### src/rtl/luks_pkg.sv
// luks_pkg: shared constants for the lux/exposure meter mode controller.
// Holds the menu mode encoding, the press-event encoding, the index width
// and a saturating step helper used by the shutter/aperture index registers.
package luks_pkg;

  localparam int IDX_W = 4;

  // Menu modes, also the encoding seen on the mode output pins
  localparam logic [1:0] MODE_IDLE = 2'd0;
  localparam logic [1:0] MODE_SS   = 2'd1;
  localparam logic [1:0] MODE_F    = 2'd2;
  localparam logic [1:0] MODE_EXP  = 2'd3;

  // Button press classes produced by the classifier
  localparam logic [1:0] EV_NONE   = 2'd0;
  localparam logic [1:0] EV_SHORT  = 2'd1;
  localparam logic [1:0] EV_MEDIUM = 2'd2;
  localparam logic [1:0] EV_LONG   = 2'd3;

  // One saturating step of an index; simultaneous up and down cancel out.
  function automatic logic [IDX_W-1:0] step_idx(input logic [IDX_W-1:0] cur,
                                                input logic             up,
                                                input logic             dn,
                                                input logic [IDX_W-1:0] max_v);
    logic [IDX_W-1:0] nxt;
    nxt = cur;
    if (up && !dn && (cur < max_v))
      nxt = cur + 1'b1;
    else if (dn && !up && (cur != '0))
      nxt = cur - 1'b1;
    return nxt;
  endfunction

endpackage

### src/rtl/luks_pb_classifier.sv
// luks_pb_classifier: turns the raw active-low pushbutton into press events.
// Two-flop synchronizer, debounce counter, then a hold counter that sorts
// each press into short / medium / long.
// Ports:
//   clk, rst_n  clock and asynchronous active-low reset
//   ena         when low every register holds
//   pb_n        raw pushbutton, active low, asynchronous
//   ev          press class (EV_SHORT, EV_MEDIUM, EV_LONG), valid with ev_valid
//   ev_valid    one-cycle strobe qualifying ev
module luks_pb_classifier
  import luks_pkg::*;
#(
  parameter int unsigned DEBOUNCE_CYC = 4,
  parameter int unsigned MEDIUM_CYC   = 200,
  parameter int unsigned LONG_CYC     = 800
) (
  input  logic       clk,
  input  logic       rst_n,
  input  logic       ena,
  input  logic       pb_n,
  output logic [1:0] ev,
  output logic       ev_valid
);

  localparam int DW = $clog2(DEBOUNCE_CYC + 1);
  localparam int HW = $clog2(LONG_CYC + 1);

  logic          sync1;
  logic          sync2;
  logic          db_pressed;
  logic [DW-1:0] db_cnt;
  logic [HW-1:0] hold_cnt;
  logic          sync_pressed;
  logic          db_flip;

  assign sync_pressed = ~sync2;

  // The debounced level flips on the edge of the DEBOUNCE_CYC-th
  // consecutive sample that disagrees with it.
  assign db_flip = (sync_pressed != db_pressed) &&
                   (db_cnt == DW'(DEBOUNCE_CYC - 1));

  // Synchronizer, debounce and hold counter. A release event is produced on
  // the same edge the debounced level returns to released, so it is seen
  // 2 + DEBOUNCE_CYC cycles after the raw edge. A press that already fired
  // a long event leaves hold_cnt saturated, which suppresses the release event.
  always_ff @(posedge clk or negedge rst_n) begin
    if (!rst_n) begin
      sync1      <= 1'b1;
      sync2      <= 1'b1;
      db_pressed <= 1'b0;
      db_cnt     <= '0;
      hold_cnt   <= '0;
      ev         <= EV_NONE;
      ev_valid   <= 1'b0;
    end else if (ena) begin
      sync1    <= pb_n;
      sync2    <= sync1;
      ev       <= EV_NONE;
      ev_valid <= 1'b0;

      if (db_flip) begin
        db_pressed <= sync_pressed;
        db_cnt     <= '0;
      end else if (sync_pressed != db_pressed) begin
        db_cnt <= db_cnt + 1'b1;
      end else begin
        db_cnt <= '0;
      end

      if (db_flip && db_pressed) begin
        hold_cnt <= '0;
        if (hold_cnt < HW'(LONG_CYC)) begin
          ev_valid <= 1'b1;
          ev       <= (hold_cnt < HW'(MEDIUM_CYC)) ? EV_SHORT : EV_MEDIUM;
        end
      end else if (db_pressed && (hold_cnt < HW'(LONG_CYC))) begin
        hold_cnt <= hold_cnt + 1'b1;
        if (hold_cnt == HW'(LONG_CYC - 1)) begin
          ev_valid <= 1'b1;
          ev       <= EV_LONG;
        end
      end
    end
  end

endmodule

### src/rtl/luks_mode_ctrl.sv
// luks_mode_ctrl: menu state machine of the lux/exposure meter.
// Consumes button press events, holds the shutter-speed and f-number
// indices, and sequences the exposure datapath with a start/done handshake
// guarded by a timeout.
// Ports:
//   clk, rst_n      clock and asynchronous active-low reset
//   ena             design enable; low freezes all state
//   pb_n            raw active-low pushbutton
//   adj_up, adj_dn  single-cycle encoder step pulses
//   meas_done       single-cycle datapath completion pulse
//   mode            0=IDLE 1=SS_SEL 2=F_SEL 3=EXP_METER
//   ss_idx, f_idx   shutter-speed and f-number indices
//   meas_start      single-cycle measurement request
//   meas_busy       measurement in flight
//   meas_err        sticky timeout flag, cleared by the next meas_start
module luks_mode_ctrl
  import luks_pkg::*;
#(
  parameter int unsigned DEBOUNCE_CYC = 4,
  parameter int unsigned MEDIUM_CYC   = 200,
  parameter int unsigned LONG_CYC     = 800,
  parameter int unsigned SS_MAX       = 11,
  parameter int unsigned F_MAX        = 9,
  parameter int unsigned SS_DEF       = 6,
  parameter int unsigned F_DEF        = 4,
  parameter int unsigned TIMEOUT_CYC  = 1000
) (
  input  logic             clk,
  input  logic             rst_n,
  input  logic             ena,
  input  logic             pb_n,
  input  logic             adj_up,
  input  logic             adj_dn,
  input  logic             meas_done,
  output logic [1:0]       mode,
  output logic [IDX_W-1:0] ss_idx,
  output logic [IDX_W-1:0] f_idx,
  output logic             meas_start,
  output logic             meas_busy,
  output logic             meas_err
);

  localparam int TW = $clog2(TIMEOUT_CYC + 1);

  logic [1:0]    ev;
  logic          ev_valid;
  logic          start_q;
  logic [TW-1:0] tmo_cnt;

  luks_pb_classifier #(
    .DEBOUNCE_CYC (DEBOUNCE_CYC),
    .MEDIUM_CYC   (MEDIUM_CYC),
    .LONG_CYC     (LONG_CYC)
  ) u_classifier (
    .clk      (clk),
    .rst_n    (rst_n),
    .ena      (ena),
    .pb_n     (pb_n),
    .ev       (ev),
    .ev_valid (ev_valid)
  );

  // The start request is held in start_q while disabled, so an entry pulse
  // that coincides with ena low is delivered once ena comes back.
  assign meas_start = start_q & ena;

  // Handshake first, then adjust (using the pre-transition mode), then the
  // button event; later assignments take priority so entering or leaving
  // EXP_METER overrides whatever the handshake decided this cycle.
  always_ff @(posedge clk or negedge rst_n) begin
    if (!rst_n) begin
      mode      <= MODE_IDLE;
      ss_idx    <= IDX_W'(SS_DEF);
      f_idx     <= IDX_W'(F_DEF);
      start_q   <= 1'b0;
      meas_busy <= 1'b0;
      meas_err  <= 1'b0;
      tmo_cnt   <= '0;
    end else if (ena) begin
      start_q <= 1'b0;

      if (meas_busy) begin
        if (meas_done) begin
          meas_busy <= 1'b0;
          tmo_cnt   <= '0;
        end else if (tmo_cnt == TW'(TIMEOUT_CYC - 1)) begin
          meas_busy <= 1'b0;
          meas_err  <= 1'b1;
          tmo_cnt   <= '0;
        end else begin
          tmo_cnt <= tmo_cnt + 1'b1;
        end
      end

      if (mode == MODE_SS)
        ss_idx <= step_idx(ss_idx, adj_up, adj_dn, IDX_W'(SS_MAX));
      if (mode == MODE_F)
        f_idx <= step_idx(f_idx, adj_up, adj_dn, IDX_W'(F_MAX));

      if (ev_valid) begin
        case (ev)
          EV_LONG: begin
            mode      <= MODE_IDLE;
            ss_idx    <= IDX_W'(SS_DEF);
            f_idx     <= IDX_W'(F_DEF);
            meas_busy <= 1'b0;
            tmo_cnt   <= '0;
          end
          EV_SHORT: begin
            case (mode)
              MODE_IDLE: mode <= MODE_SS;
              MODE_SS:   mode <= MODE_F;
              MODE_F:    mode <= MODE_SS;
              default: begin
                if (!meas_busy) begin
                  start_q   <= 1'b1;
                  meas_busy <= 1'b1;
                  meas_err  <= 1'b0;
                  tmo_cnt   <= '0;
                end
              end
            endcase
          end
          EV_MEDIUM: begin
            if (mode == MODE_EXP) begin
              mode      <= MODE_IDLE;
              meas_busy <= 1'b0;
              tmo_cnt   <= '0;
            end else begin
              mode      <= MODE_EXP;
              start_q   <= 1'b1;
              meas_busy <= 1'b1;
              meas_err  <= 1'b0;
              tmo_cnt   <= '0;
            end
          end
          default: ;
        endcase
      end
    end
  end

endmodule

### config.mk
export PLATFORM = ihp-sg13g2
export DESIGN_NAME = luks_mode_ctrl
export DESIGN_NICKNAME = d
export VERILOG_FILES = /design/src/rtl/luks_pkg.sv /design/src/rtl/luks_pb_classifier.sv /design/src/rtl/luks_mode_ctrl.sv
export SDC_FILE = /design/constraint.sdc
export NUM_CORES = 1
export LEC_CHECK = 0
export ABC_AREA = 1
export BUFFER_PORTS_ARGS = -buffer_cell sg13g2_buf_4
export CAP_MARGIN = 40
export CORE_MARGIN = 35
export CORE_UTILIZATION = 54
export DETAILED_ROUTE_END_ITERATION = 10
export PLACE_DENSITY = 0.8
export SLEW_MARGIN = 20
export SYNTH_ARGS = -nofsm -noshare
export SYNTH_HDL_FRONTEND = slang
export SYNTH_SLANG_ARGS = --single-unit
### constraint.sdc
create_clock -name clk -period 1 [get_ports clk]
set_input_delay 0.1 -clock clk [delete_from_list [all_inputs] [get_ports clk]]
set_output_delay 0.1 -clock clk [all_outputs]
set_load 0.05 [all_outputs]
# == Word-level counts from Yosys, hierarchy flattened ==
# Index checks and enable logic that the tools add are counted.
# word_totals
regBits,42
in_bits,7
out_inout_bits,13
elab_cells,113
# op_classes
n_addsub,7
magnitude_cmp,4
n_eq_ne,11
muxes,53
bitwise,2
reduce_logical,22
# ops
operator,n
two-way mux 10 bit,8
two-way mux 4 bit,10
two-way mux 1 bit,21
adder 10 x 1 -> 10 bit (second input constant),2
== test 10 bit (second input constant),2
one-hot mux 10 bit (2 select lines),1
two-way mux 2 bit,6
less-than comparator 10 bit (second input constant),1
less-than comparator 10 x 8 -> 1 bit (second input constant),1
logical AND 1 bit,9
adder 4 x 1 -> 4 bit (second input constant),2
== test 2 bit (second input constant),4
less-than comparator 4 bit (second input constant),2
nonzero test 4 bit,2
subtractor 4 x 1 -> 4 bit (second input constant),2
two-way mux 3 bit,2
one-hot mux 2 bit (3 select lines),1
== test 2 x 1 -> 1 bit (second input constant),2
one-hot mux 1 bit (2 select lines),2
one-hot mux 2 bit (2 select lines),1
AND reduction 2 bit,2
AND reduction 4 bit,1
OR reduction 2 bit,2
adder 3 x 1 -> 3 bit (second input constant),1
11 further kinds,12

# == Longest topological paths before layout ==
# Gate-level depths: netlist (run 1).
# depth
word_depth,8
ltp_mapped,10
ltp_nobuf,10

# == Cells and area by module ==
# From an unflattened synthesis (run 1), not the netlist that was laid out.
# hier_totals
cells_unflattened,341
hier_area_um2,4543.2
# by_module_without_submodules
module,n_inst,cells_per_inst,area_per_inst_um2,seq_area_each_um2
luks_mode_ctrl,1,217,2690.7,1126.7
luks_pb_classifier,1,124,1852.5,930.8

# == Least setup slack after synthesis (run 1) ==
# No wires, ideal clock.
# synth_path
kind,reg2reg
startpoint,reg f_idx[1]
endpoint,reg f_idx[0]
setup_time_ps,131
arrival_time_ps,986
t_required_ps,869
slack_ps,-117
stages_incl_launch_ff,8
n_path_buf,0
synth_period_minus_slack_ps,1117
path_cell_list,dfrbpq_1 -> nor2_1 -> nand2_1 -> a21oi_1 -> nor2_1 -> nor2_1 -> a21oi_1 -> nor3_1
# synth_between
elab_chain_len,7
elab_cells_between_ends,9
cone_classes,1 x order compare; 5 x mux; 3 x reduce/logical
# synth_rtl
item,line_no,source
from (decl),luks_mode_ctrl.sv:37,"output logic [IDX_W-1:0] f_idx,"
from (signal assigned),luks_mode_ctrl.sv:74,f_idx <= IDX_W'(F_DEF);
from (signal assigned),luks_mode_ctrl.sv:98,"f_idx <= step_idx(f_idx, adj_up, adj_dn, IDX_W'(F_MAX));"
from (signal assigned),luks_mode_ctrl.sv:105,f_idx <= IDX_W'(F_DEF);
branches (longest 3 deep; another with less-than comparator 4 bit),n/a,
two-way mux 4 bit (*),luks_pkg.sv:27,if (up && !dn && (cur < max_v))
two-way mux 4 bit (*),luks_mode_ctrl.sv:97,if (mode == MODE_F)
two-way mux 4 bit,luks_mode_ctrl.sv:101,case (ev)
two-way mux 4 bit (*),luks_mode_ctrl.sv:100,if (ev_valid) begin
# Every way passes the cells marked *.
# A chain may end at the register's enable or synchronous reset.

# == Worst setup path after layout (run 1) ==
# layout_path
startpoint,reg u_classifier.db_cnt[1]
endpoint,reg u_classifier.hold_cnt[3]
# layout_between
elab_chain_len,5
elab_cells_between_ends,6
cone_classes,1 x eq/ne; 1 x mux; 4 x reduce/logical
# layout_rtl
item,line_no,source
from (decl),luks_pb_classifier.sv:31,logic [DW-1:0] db_cnt;
from (signal assigned),luks_pb_classifier.sv:66,db_cnt <= db_cnt + 1'b1;
== test 3 x 2 -> 1 bit (*),luks_pb_classifier.sv:41,(db_cnt == DW'(DEBOUNCE_CYC - 1));
logical AND 1 bit (*),luks_pb_classifier.sv:40,assign db_flip = (sync_pressed != db_pressed) &&
logical AND 1 bit (*),luks_pb_classifier.sv:71,if (db_flip && db_pressed) begin
nonzero test 2 bit (no line),n/a,
AND reduction 2 bit (no line),n/a,
to (signal assigned),luks_pb_classifier.sv:78,hold_cnt <= hold_cnt + 1'b1;
to (decl),luks_pb_classifier.sv:32,logic [HW-1:0] hold_cnt;
# Mark *: on every way between the ends. The rest lies on a longest branch, timed or not.

==> results.json, run 1 <==
{
  "postCtsHoldBufs": 0,
  "dpl.hpwl_um": 6210,
  "antenna_found_initial": 0,
  "routed_wl_um": 8700,
  "synthCells": 329,
  "crit_buf_inv": 2,
  "mappedNetlistNets": 336,
  "maxCapViolations": 0,
  "critical_path.top_delay_family": "simple AND/OR/NAND/NOR gates",
  "multi_input_comb_area_mm2": 0.00220,
  "drt-vias-per-instance": 5.86,
  "clkSlewWorstSetupHoldPaths_ns": 0.04,
  "worstSkewPairLatency_ns": 0.23,
  "insertedDiodeCount": 0,
  "run_status": "complete, but fails checks",
  "total_cts_buffers": 9,
  "proportion_of_layout_cells_with_a_drive_suffix_above_1": 0.300,
  "floorplan.io_pins": 20,
  "flow.area_growth_from_synthesis_pct": 27.0,
  "cts_max_path_buffers": 2,
  "final_nets": 420,
  "floorplan.die.width_um": 160,
  "fin_worst_hold_slack_ns": 0.0152,
  "leakage_nw": 155,
  "clkSinkCount": 42,
  "route.detailed.wl_per_inst_um": 20.9,
  "drt_pre_antenna_iters": 4,
  "fin_worst_skew_ns": 0.00805,
  "avgSynthCellArea_um2": 13.2,
  "ys_warn_count": 1,
  "share_of_the_clock_period_used_by_the_worst_path": 1.05,
  "master_cell_of_the_clock_root_buffer": "buf_4",
  "grt_setup_unrepaired": "true",
  "setup_violations": 9,
  "setup.worst_path.end_class": "flop",
  "drt-initial-drc-count": 149,
  "drcViolationCount": 0,
  "gpl.final_weighted_congestion": 0.482,
  "synth.top_cells.by_area": "dfrbpq_1 47%, nand2_1 11%, nor2_1 8.5%, inv_1 6.0%, a21oi_1 5.4%",
  "vdd_ir_drop_max_mv": 18.7,
  "critPathMostFrequentCell": "nand2_2",
  "dieHeight_um": 160,
  "drv_fanout": 0,
  "antenna_violating_nets_post_route": 0,
  "num_vias": 2444,
  "fp-row-count": 22,
  "holdCritStartpoint": "pb_n",
  "start_util": 0.584,
  "cell_taking_the_most_area_after_synthesis": "dfrbpq_1",
  "port_buffers": 19,
  "min_delay_path_depth": 2,
  "track_usage": 0.0418,
  "ys_seq_area_frac": 0.474,
  "synth_top_cell_area_share": 0.474,
  "total_die_area_mm2": 0.0255,
  "worst-slew-pin-transition_ns": 0.238,
  "largest_net_degree_at_the_start_of_global_routing": 9,
  "timing.hold.worst.class": "in -> reg",
  "report.final.slew_viol_count": 0,
  "layout.area.seq_mm2": 0.00209,
  "max_freq_mhz": 949,
  "reg2reg_depth": 10,
  "crit_slowest_cell": "dfrbpq_2",
  "cp_cell_sequence": "nand2_2 -> nor2_2 -> nand3_1 -> nand2_2 -> nand2_2 -> buf_1 -> nor2_2 -> inv_2 -> nand2_1 -> a21oi_2",
  "report.power.total_mw": 5.79,
  "final_period_minus_worst_setup_slack_ns": 1.05,
  "count_of_inserted_tapcells": 0,
  "yosysUniqueCellTypes": 24,
  "max_stage_delay_ns": 0.20,
  "crit_arrival_ns": 1.17,
  "grt_first_pass_wirelength_um": 12700,
  "cp_max_fo": 4,
  "clock_tree_from_tritoncts": "built",
  "cts_htree_levels": 3,
  "worst_r2r_startpoint": "u_classifier.db_cnt[1]$_DFFE_PN0P_",
  "crit_path_start": "u_classifier.db_cnt[1]$_DFFE_PN0P_",
  "synth-seq-cells": 42,
  "finalNonFillerCells": 417,
  "failed_checks": "setup timing",
  "hold_violations": 0,
  "global_route.overflow_total": 0,
  "power.density_cell_area_mw_per_mm2": 1050,
  "n_fill_cell": 345,
  "dp_worst_setup_slack_ns": -0.0201,
  "post_synth_instance_area_mm2": 0.00434,
  "cp_data_required_time_ns": 1.11,
  "timing.critical_path.from_type": "flop",
  "worst-setup-path-type": "reg -> reg",
  "levels_on_crit_path": 10,
  "final.setup.tns_ns": -0.328,
  "max_slew_margin": 0.905,
  "core-area_mm2": 0.00742,
  "vias_in_the_first_global_route": 2217,
  "postSynth.topFlopCell": "dfrbpq_1",
  "placed_cells_incl_taps": 382,
  "finalWorstSetupSlack_ns": -0.0541
}
## worst reg2reg max path: stages (launching register included)
cell and delay, ns:
dfrbpq_2 0.20, nand2_2 0.06, nor2_2 0.06, nand3_1 0.13
nand2_2 0.07, nand2_2 0.08, buf_1 0.10, nor2_2 0.09
inv_2 0.07, nand2_1 0.06, a21oi_2 0.03
## where the power goes
| group | switching [mW] | total (mW) | internal, mW |
|---|---|---|---|
| combinational | 1.13 | 1.84 | 0.711 |
| clock | 0.413 | 0.762 | 0.349 |
| sequential | 0.222 | 3.18 | 2.96 |
## final timing paths
kind,endpoint,slack [ns]
max in group asynchronous,tmo_cnt[3]$_DFFE_PN0P_,0.60
setup reg to reg,u_classifier.hold_cnt[3]$_DFFE_PN0P_,-0.05
hold / removal,u_classifier.sync1$_DFFE_PN1P_,0.02
hold reg to reg,u_classifier.sync2$_DFFE_PN1P_,0.29
min in group asynchronous,f_idx[3]$_DFFE_PN0P_,0.08
setup / recovery,u_classifier.hold_cnt[3]$_DFFE_PN0P_,-0.05
## final cells by class
| class | count | area share |
|---|---|---|
| Multi-Input combinational cell | 233 | 0.399 |
| Sequential cell | 42 | 0.379 |
| Timing Repair Buffer | 77 | 0.138 |
| Inverter | 50 | 0.0540 |
| Clock buffer | 9 | 0.0237 |
| Clock inverter | 6 | 0.00593 |
## per-layer routing
layer	GRT usage	wire, um	up-vias
Metal1	-	-	1264
Metal2	0.104	4700	1084
Metal3	0.0665	3500	94
Metal4	0.000512	484	2
Metal5	0	7	-
## stage by stage
step           utilization  area, um^2
2_1_floorplan            -        4360
3_3_place_gp         0.658        4880
3_5_place_dp         0.658        4880
4_1_cts              0.693        5150
5_1_grt              0.742        5510
6_report             0.742        5510
## placed cells by master, fill, tap and decap left out, types with 2 or more instances in the layout
cell type   n
a21oi_1    21
a22oi_1     3
xor2_1      2
nand2b_1    3
dfrbpq_2   17
a21oi_2     5
nor2b_1     5
inv_1      48
dfrbpq_1   25
nor2b_2     2
buf_1      46
buf_2       8
nand2_1    48
nor2_1     35
buf_8       2
inv_2       7
nor2_2     20
nor3_1      5
nor4_1      2
nand2_2    23
buf_4      30
nor3_2      9
nand3b_1    5
o21ai_1    25
nand3_1    14
## registers in the layout, indices dropped and copies added, names as in the netlist
register	count
f_idx	4
start_q	1
tmo_cnt	10
meas_busy	1
u_classifier.sync1	1
u_classifier.db_pressed	1
meas_err	1
ss_idx	4
u_classifier.ev	2
u_classifier.hold_cnt	10
mode	2
u_classifier.sync2	1
u_classifier.ev_valid	1
u_classifier.db_cnt	3
## what timing repair did
| action | in CTS | in global routing |
|---|---|---|
| setup buffers | 5 | 15 |
| resized for setup | 18 | 58 |
| pin swaps | 5 | 16 |
| endpoints found under the setup margin | 10 | 30 |
## Yosys cell counts (3+ instances only)
library cell  count
a21oi_1          26
nor3_1           14
buf_1             3
inv_1            48
nand2b_1          4
a22oi_1           3
o21ai_1          25
nand2_1          67
dfrbpq_1         42
nand3b_1          5
nor2_2            4
nor2b_1           7
nand3_1          14
nand2_2           4
nor2_1           51
## cell families (layout without fill, tap and decap cells)
group | after synthesis | after routing | synth area share
xor+xnor | 2 | 2 | 0.00669
buf+inv | 54 | 142 | 0.0720
flops | 42 | 42 | 0.474
compound gates | 56 | 56 | 0.120
simple gates | 175 | 175 | 0.326
Note: power is estimated with default switching activity, not from simulation.
==> inputs of run 2 (changes only) <==
==> constraint.sdc (replaced) <==
create_clock -name clk -period 1 [get_ports clk]
set_input_delay 0.2 -clock clk [delete_from_list [all_inputs] [get_ports clk]]
set_output_delay 0.2 -clock clk [all_outputs]
set_load 0.05 [all_outputs]
==> run 2 against run 1 <==
The flow still finishes with violations (setup timing). Combinational power hardly changed. First-iteration DRC count is 4.0% lower. Cell count is 3.1% higher. Count of clock-buffer cells in the layout stayed put. Register-to-register slack worse by 0.04 ns. Clock skew is 0.0037 ns lower. Sequential share of layout area is 0.81 points lower. Non-clock buffer count is 13 higher. Worst hold slack better by 0.10 ns. Critical endpoint is now u_classifier.hold_cnt[5]$_DFFE_PN0P_. Largest cell class unchanged.
==> results.json, run 2 (synthesis gave the netlist of run 1 again) <==
{
  "mostFrequentLayoutCells": "52 x buf_1, 50 x inv_1, 45 x nand2_1, 34 x nor2_1, 31 x dfrbpq_1",
  "crit_path_start": "u_classifier.db_cnt[1]$_DFFE_PN0P_",
  "start_util": 0.584,
  "insertedDiodeCount": 0,
  "dpl.hpwl_um": 6260,
  "leakage_nw": 150,
  "share_of_the_clock_period_used_by_the_worst_path": 1.09,
  "flow.area_growth_from_synthesis_pct": 29.1,
  "antenna_found_initial": 0,
  "holdCritStartpoint": "pb_n",
  "routed_wl_um": 8570,
  "max_stage_delay_ns": 0.20,
  "total_die_area_mm2": 0.0255,
  "dieHeight_um": 160,
  "port_buffers": 19,
  "grt_first_pass_wirelength_um": 13400,
  "reg2reg_depth": 9,
  "gpl.final_weighted_congestion": 0.482,
  "cp_max_fo": 5,
  "clock_tree_from_tritoncts": "built",
  "failed_checks": "setup timing",
  "critical_path.top_delay_family": "simple AND/OR/NAND/NOR gates",
  "final_util": 0.754,
  "place_area_mm2": 0.00499,
  "worst_r2r_startpoint": "u_classifier.db_cnt[1]$_DFFE_PN0P_",
  "power.density_cell_area_mw_per_mm2": 1030,
  "maxCapViolations": 0,
  "worst-setup-path-type": "reg -> reg",
  "crit_buf_inv": 2,
  "run_status": "complete, but fails checks",
  "antenna_violating_nets_post_route": 0,
  "global_route.overflow_total": 0,
  "finalNonFillerCells": 430,
  "count_of_inserted_tapcells": 0,
  "vias_in_the_first_global_route": 2374,
  "proportion_of_layout_cells_with_a_drive_suffix_above_1": 0.293,
  "grt_setup_unrepaired": "true",
  "total_cts_buffers": 9,
  "drv_fanout": 0,
  "fp-row-count": 22,
  "max_freq_mhz": 917,
  "floorplan.io_pins": 20,
  "clkSlewWorstSetupHoldPaths_ns": 0.05,
  "core-area_mm2": 0.00742,
  "worst-slew-pin-transition_ns": 0.219,
  "cp_cell_sequence": "nand2_2 -> nor2_2 -> nand3_1 -> nand2_2 -> nand2_2 -> buf_2 -> inv_4 -> a21oi_1 -> nor3_1",
  "final_common_cell": "buf_1",
  "route.metal3.wl_um": 3460,
  "floorplan.die.width_um": 160,
  "rr_endpoint": "u_classifier.hold_cnt[5]$_DFFE_PN0P_",
  "cp_data_required_time_ns": 1.09,
  "crit_slowest_cell": "dfrbpq_2",
  "r2r_setup_slack_ns": -0.09,
  "vdd_ir_drop_max_mv": 13.8,
  "max_slew_margin": 0.913,
  "drt-initial-drc-count": 143,
  "track_usage": 0.0436,
  "drcViolationCount": 0,
  "setup.worst_path.end_class": "flop",
  "worstSkewPairLatency_ns": 0.23,
  "metal4WireLength_um": 384,
  "postCtsHoldBufs": 0,
  "cts_max_path_buffers": 2,
  "crit_end": "u_classifier.hold_cnt[5]$_DFFE_PN0P_",
  "clkSinkCount": 42,
  "largestRegisters": "tmo_cnt (10), u_classifier.hold_cnt (10)",
  "levels_on_crit_path": 9,
  "dp_worst_setup_slack_ns": -0.0584,
  "detail_route.wirelength.metal2_um": 4730,
  "hold_violations": 0,
  "master_cell_of_the_clock_root_buffer": "buf_4",
  "fin_worst_hold_slack_ns": 0.115,
  "fin_worst_skew_ns": 0.00438,
  "cell_area_after_layout_mm2": 0.00560,
  "finalWorstSetupSlack_ns": -0.0910,
  "placed_cells_incl_taps": 394,
  "report.final.slew_viol_count": 0,
  "crit_arrival_ns": 1.18,
  "route.detailed.wl_per_inst_um": 19.9,
  "timing.hold.worst.class": "in -> reg",
  "final_period_minus_worst_setup_slack_ns": 1.09,
  "setup_violations": 12,
  "num_vias": 2423,
  "largest_net_degree_at_the_start_of_global_routing": 9,
  "final_nets": 433,
  "timing.critical_path.from_type": "flop",
  "drt-vias-per-instance": 5.63,
  "drt_pre_antenna_iters": 4,
  "critPathMostFrequentCell": "nand2_2",
  "cts_htree_levels": 3
}
-- run 2: per-layer routing --
layer	global-route usage	up-vias	part of all wire
Metal2	0.110	1065	0.55
Metal4	0.000853	0	0.045
Metal3	0.0680	69	0.40
Metal5	0	-	0
Metal1	-	1289	-
-- run 2: worst min-delay path by stage --
| stage | cells past startpoint | slack [ns] | endpoint |
|---|---|---|---|
| detailed placement | 1 | 0.28 | u_classifier.db_cnt[2]$_DFFE_PN0P_ |
| CTS | 2 | 0.11 | u_classifier.sync1$_DFFE_PN1P_ |
| finish | 2 | 0.12 | u_classifier.sync1$_DFFE_PN1P_ |
| global placement | 2 | 0.28 | u_classifier.sync2$_DFFE_PN1P_ |
| floorplan | 1 | 0.26 | tmo_cnt[9]$_DFFE_PN0P_ |
| global route | 2 | 0.1 | u_classifier.sync1$_DFFE_PN1P_ |
-- run 2: layout make-up --
type / count / area (um^2)
clock buffers: 9 / 131
repair buffers: 90 / 869
flip-flops and latches: 42 / 2080
clock inverters: 6 / 32.7
multi-input cells: 233 / 2200
inverters: 50 / 287
fillers: 335 / 1830
-- run 2: worst register-to-register path, stage by stage, from the launching register on --
cell,delay (ns)
dfrbpq_2,0.20
nand2_2,0.06
nor2_2,0.07
nand3_1,0.12
nand2_2,0.07
nand2_2,0.09
buf_2,0.11
inv_4,0.04
a21oi_1,0.08
nor3_1,0.12
-- run 2: where the power goes --
group / switching [mW] / total [mW] / internal [mW]
Sequential: 0.213 / 3.15 / 2.94
Combinational: 1.13 / 1.87 / 0.740
Clock: 0.396 / 0.745 / 0.349
-- run 2: timing repair --
item,in CTS,in global routing
pin swaps,5,21
endpoints found under the setup margin,15,34
setup buffers,17,9
gates resized for setup,12,63
-- run 2: metrics by stage --
stage	power [mW]	setup TNS [ns]
4_1_cts	5.60	-0.0496
5_1_grt	6.06	-1.78
2_1_floorplan	4.15	-0.000928
3_5_place_dp	4.74	-0.392
3_3_place_gp	4.68	0
6_report	5.76	-0.439
==> inputs of run 3 (changes only) <==
--- a/config.mk
+++ b/config.mk
@@ -5,13 +5,12 @@
 export SDC_FILE = /design/constraint.sdc
 export NUM_CORES = 1
 export LEC_CHECK = 0
-export ABC_AREA = 1
 export BUFFER_PORTS_ARGS = -buffer_cell sg13g2_buf_4
 export CAP_MARGIN = 40
 export CORE_MARGIN = 35
-export CORE_UTILIZATION = 54
+export CORE_UTILIZATION = 25
 export DETAILED_ROUTE_END_ITERATION = 10
-export PLACE_DENSITY = 0.8
+export PLACE_DENSITY = 0.43
 export SLEW_MARGIN = 20
 export SYNTH_ARGS = -nofsm -noshare
 export SYNTH_HDL_FRONTEND = slang
==> run 3 against run 2 <==
The run now ends clean. Sequential power shrank 12%. Die area up 68%. Maximum frequency grew 10%. Total power fell by 16%. Sequential share of layout area down 3.5 points. Utilization fell by 41 points. Routed wire length grew 15%. Via count grew 9.2%. Cell count rose by 5.8%. Register-to-register slack better by 0.10 ns. Global-route usage shrank 1.1 points. Critical path type unchanged. Largest power group unchanged.
==> results.json, run 3 <==
{
  "synth-simple-area-share": 0.303,
  "dpl.hpwl_um": 7660,
  "yosys-mux-area-fraction": 0.0120,
  "cp_max_fo": 5,
  "detail_route.wirelength.metal2_um": 5180,
  "synthCells": 323,
  "floorplan.die.width_um": 207,
  "worst_r2r_startpoint": "tmo_cnt[9]$_DFFE_PN0P_",
  "route.top_layer_used": "Metal4",
  "final_util": 0.342,
  "holdCritStartpoint": "pb_n",
  "final.setup.tns_ns": 0,
  "cp_cell_sequence": "nand4_1 -> nor4_2 -> buf_2 -> buf_1 -> nor3_1 -> o21ai_1 -> o21ai_1",
  "antenna_found_initial": 0,
  "vias_in_the_first_global_route": 2837,
  "total_cts_buffers": 9,
  "run_status": "completed",
  "postSynth.topFlopCell": "dfrbpq_1",
  "synth.top_cells.by_area": "dfrbpq_1 44%, a21oi_1 7.2%, o21ai_1 6.8%, nor2_1 5.0%, nand2_1 4.0%",
  "drcViolationCount": 0,
  "ys_warn_count": 1,
  "setup.worst_path.end_class": "flop",
  "fin_worst_hold_slack_ns": 0.121,
  "worst-slew-pin-transition_ns": 0.239,
  "timing.critical_path.from_type": "flop",
  "avgSynthCellArea_um2": 14.5,
  "internal-power_mw": 3.58,
  "largestRegisters": "tmo_cnt (10), u_classifier.hold_cnt (10)",
  "dieHeight_um": 207,
  "grt_first_pass_wirelength_um": 16200,
  "metal4WireLength_um": 63,
  "worstSkewPairLatency_ns": 0.23,
  "routed_wl_um": 9870,
  "clkSinkCount": 42,
  "finalNonFillerCells": 455,
  "finalWorstSetupSlack_ns": 0.0105,
  "final_common_cell": "buf_1",
  "place_area_mm2": 0.00570,
  "drv_fanout": 0,
  "crit_slowest_cell": "dfrbpq_1",
  "clkSlewWorstSetupHoldPaths_ns": 0.05,
  "reg2reg_depth": 7,
  "fin_worst_skew_ns": 0.00590,
  "master_cell_of_the_clock_root_buffer": "buf_4",
  "r2r_setup_slack_ns": 0.01,
  "largest_net_degree_at_the_start_of_global_routing": 9,
  "vdd_ir_drop_max_mv": 8.05,
  "switching_share": 0.264,
  "cp_data_required_time_ns": 1.11,
  "gpl.final_weighted_congestion": 0.476,
  "num_vias": 2647,
  "start_util": 0.259,
  "yosysUniqueCellTypes": 32,
  "fp-row-count": 35,
  "max_slew_margin": 0.905,
  "xor_xnor_share_of_the_synthesized_area": 0.00928,
  "report.power.total_mw": 4.86,
  "dp_worst_setup_slack_ns": -0.0777,
  "track_usage": 0.0324,
  "mostFrequentLayoutCells": "81 x buf_1, 35 x o21ai_1, 30 x dfrbpq_1, 29 x a21oi_1, 27 x buf_4",
  "min_delay_path_depth": 2,
  "drt_pre_antenna_iters": 4,
  "route.detailed.wl_per_inst_um": 21.7,
  "power.net_switching_mw": 1.28,
  "hold-path-endpoint": "u_classifier.sync1$_DFFE_PN1P_",
  "final_period_minus_worst_setup_slack_ns": 0.990,
  "share_of_the_clock_period_used_by_the_worst_path": 0.990,
  "port_buffers": 19,
  "cts_max_path_buffers": 2,
  "pwr-share-seq": 0.569,
  "worst-setup-path-type": "reg -> reg",
  "clock_tree_from_tritoncts": "built",
  "hold_violations": 0,
  "yosys-top-cells-count": "42 x dfrbpq_1, 37 x a21oi_1, 35 x o21ai_1, 32 x nor2_1, 26 x nand2_1",
  "global_route.overflow_total": 0,
  "post_synthesis_compound_gate_area_fraction": 0.195,
  "grt_setup_unrepaired": "true",
  "critPathMostFrequentCell": "o21ai_1",
  "power.density_cell_area_mw_per_mm2": 784,
  "synth-seq-cells": 42,
  "leakage_nw": 768,
  "ys_seq_area_frac": 0.439,
  "max_freq_mhz": 1010,
  "yosys.cell_count.top_type": "dfrbpq_1",
  "placed_cells_incl_taps": 429,
  "count_of_inserted_tapcells": 0,
  "max_stage_delay_ns": 0.19,
  "synth_top_cell_area_share": 0.439,
  "power.combinational.fraction": 0.270,
  "floorplan.io_pins": 20,
  "cell_taking_the_most_area_after_synthesis": "dfrbpq_1",
  "drt-initial-drc-count": 78,
  "antenna_violating_nets_post_route": 0,
  "dominant_combinational_cell_family_by_area_after_synthesis": "simple AND/OR/NAND/NOR gates",
  "postCtsHoldBufs": 0,
  "crit_arrival_ns": 1.10,
  "mappedNetlistNets": 330,
  "power_share_of_the_clock_group": 0.161,
  "rr_endpoint": "tmo_cnt[6]$_DFFE_PN0P_",
  "post_synth_instance_area_mm2": 0.00469,
  "maxCapViolations": 0,
  "cts_htree_levels": 3,
  "timing.hold.worst.class": "in -> reg",
  "setup_violations": 0,
  "total_die_area_mm2": 0.0428,
  "report.final.slew_viol_count": 0,
  "drt-vias-per-instance": 5.82,
  "proportion_of_layout_cells_with_a_drive_suffix_above_1": 0.233,
  "route.metal3.wl_um": 4630,
  "core-area_mm2": 0.0181,
  "insertedDiodeCount": 0,
  "cell_area_after_layout_mm2": 0.00619,
  "final_nets": 457,
  "flow.area_growth_from_synthesis_pct": 32.1
}
==> run 3: cell types whose count changed after synthesis, sizes merged, moves of 7 or more <==
cell    previous run  this run
inv               50        18
buf                4        11
o21ai             25        35
nor2              55        32
a21oi             26        38
a21o               1        11
nand2b             4        11
and2               1         8
nand2             71        26
nand4              1         8
==> run 3: routing by layer <==
metal   global-route usage  up-vias
Metal5                   0        -
Metal4                   0        0
Metal3              0.0574       22
Metal2              0.0738     1182
Metal1                   -     1443
==> run 3: worst max-delay path by stage <==
stage                                 startpoint                     end  cells past startpoint
final                     tmo_cnt[9]$_DFFE_PN0P_  tmo_cnt[6]$_DFFE_PN0P_                      7
after global placement                    adj_dn    f_idx[1]$_DFFE_PN0P_                      7
after detailed placement                  adj_dn    f_idx[1]$_DFFE_PN0P_                      7
after floorplan              mode[0]$_DFFE_PN0P_   ss_idx[1]$_DFFE_PN1P_                      6
after CTS                 tmo_cnt[6]$_DFFE_PN0P_  tmo_cnt[8]$_DFFE_PN0P_                      7
after global routing      tmo_cnt[9]$_DFFE_PN0P_  tmo_cnt[6]$_DFFE_PN0P_                      7
==> run 3: power groups by stage <==
stage               combinational (mW)  clock, mW  sequential, mW
finish                            1.31      0.782            2.76
global route                      1.45      0.915            2.79
CTS                               1.21      0.837            2.75
detailed placement                1.18          0            2.78
global placement                  1.19          0            2.79
floorplan                        0.601          0            2.89
==> run 3: cells by family after synthesis <==
group	after synthesis
AO/OA/AOI/OAI	93
XOR/XNOR	3
buffers and inverters	29
flip-flops	42
multiplexers	3
AND/OR/NAND/NOR	153
==> run 3: area by class of cell <==
cell class	count	area (um^2)
clock buffer	10	138
clock inverter	6	32.7
fill	1226	11900
inverter	18	98.0
multi-input combinational	252	2580
sequential	42	2080
timing repair buffer	127	1260
==> run 3: critical path: cells and delay by family (launching register included) <==
kind / cells / cell delay [ns]
flip-flops: 1 / 0.19
AO/OA/AOI/OAI: 2 / 0.15
buffers and inverters: 2 / 0.22
AND/OR/NAND/NOR: 3 / 0.34
==> run 3: repair_timing <==
item                                   4_1_cts  5_1_grt
pin swaps                                    3       33
endpoints found under the hold margin        0        0
setup buffers                                1        9
gates resized for setup                      5       47
setup endpoints to repair                   10       35
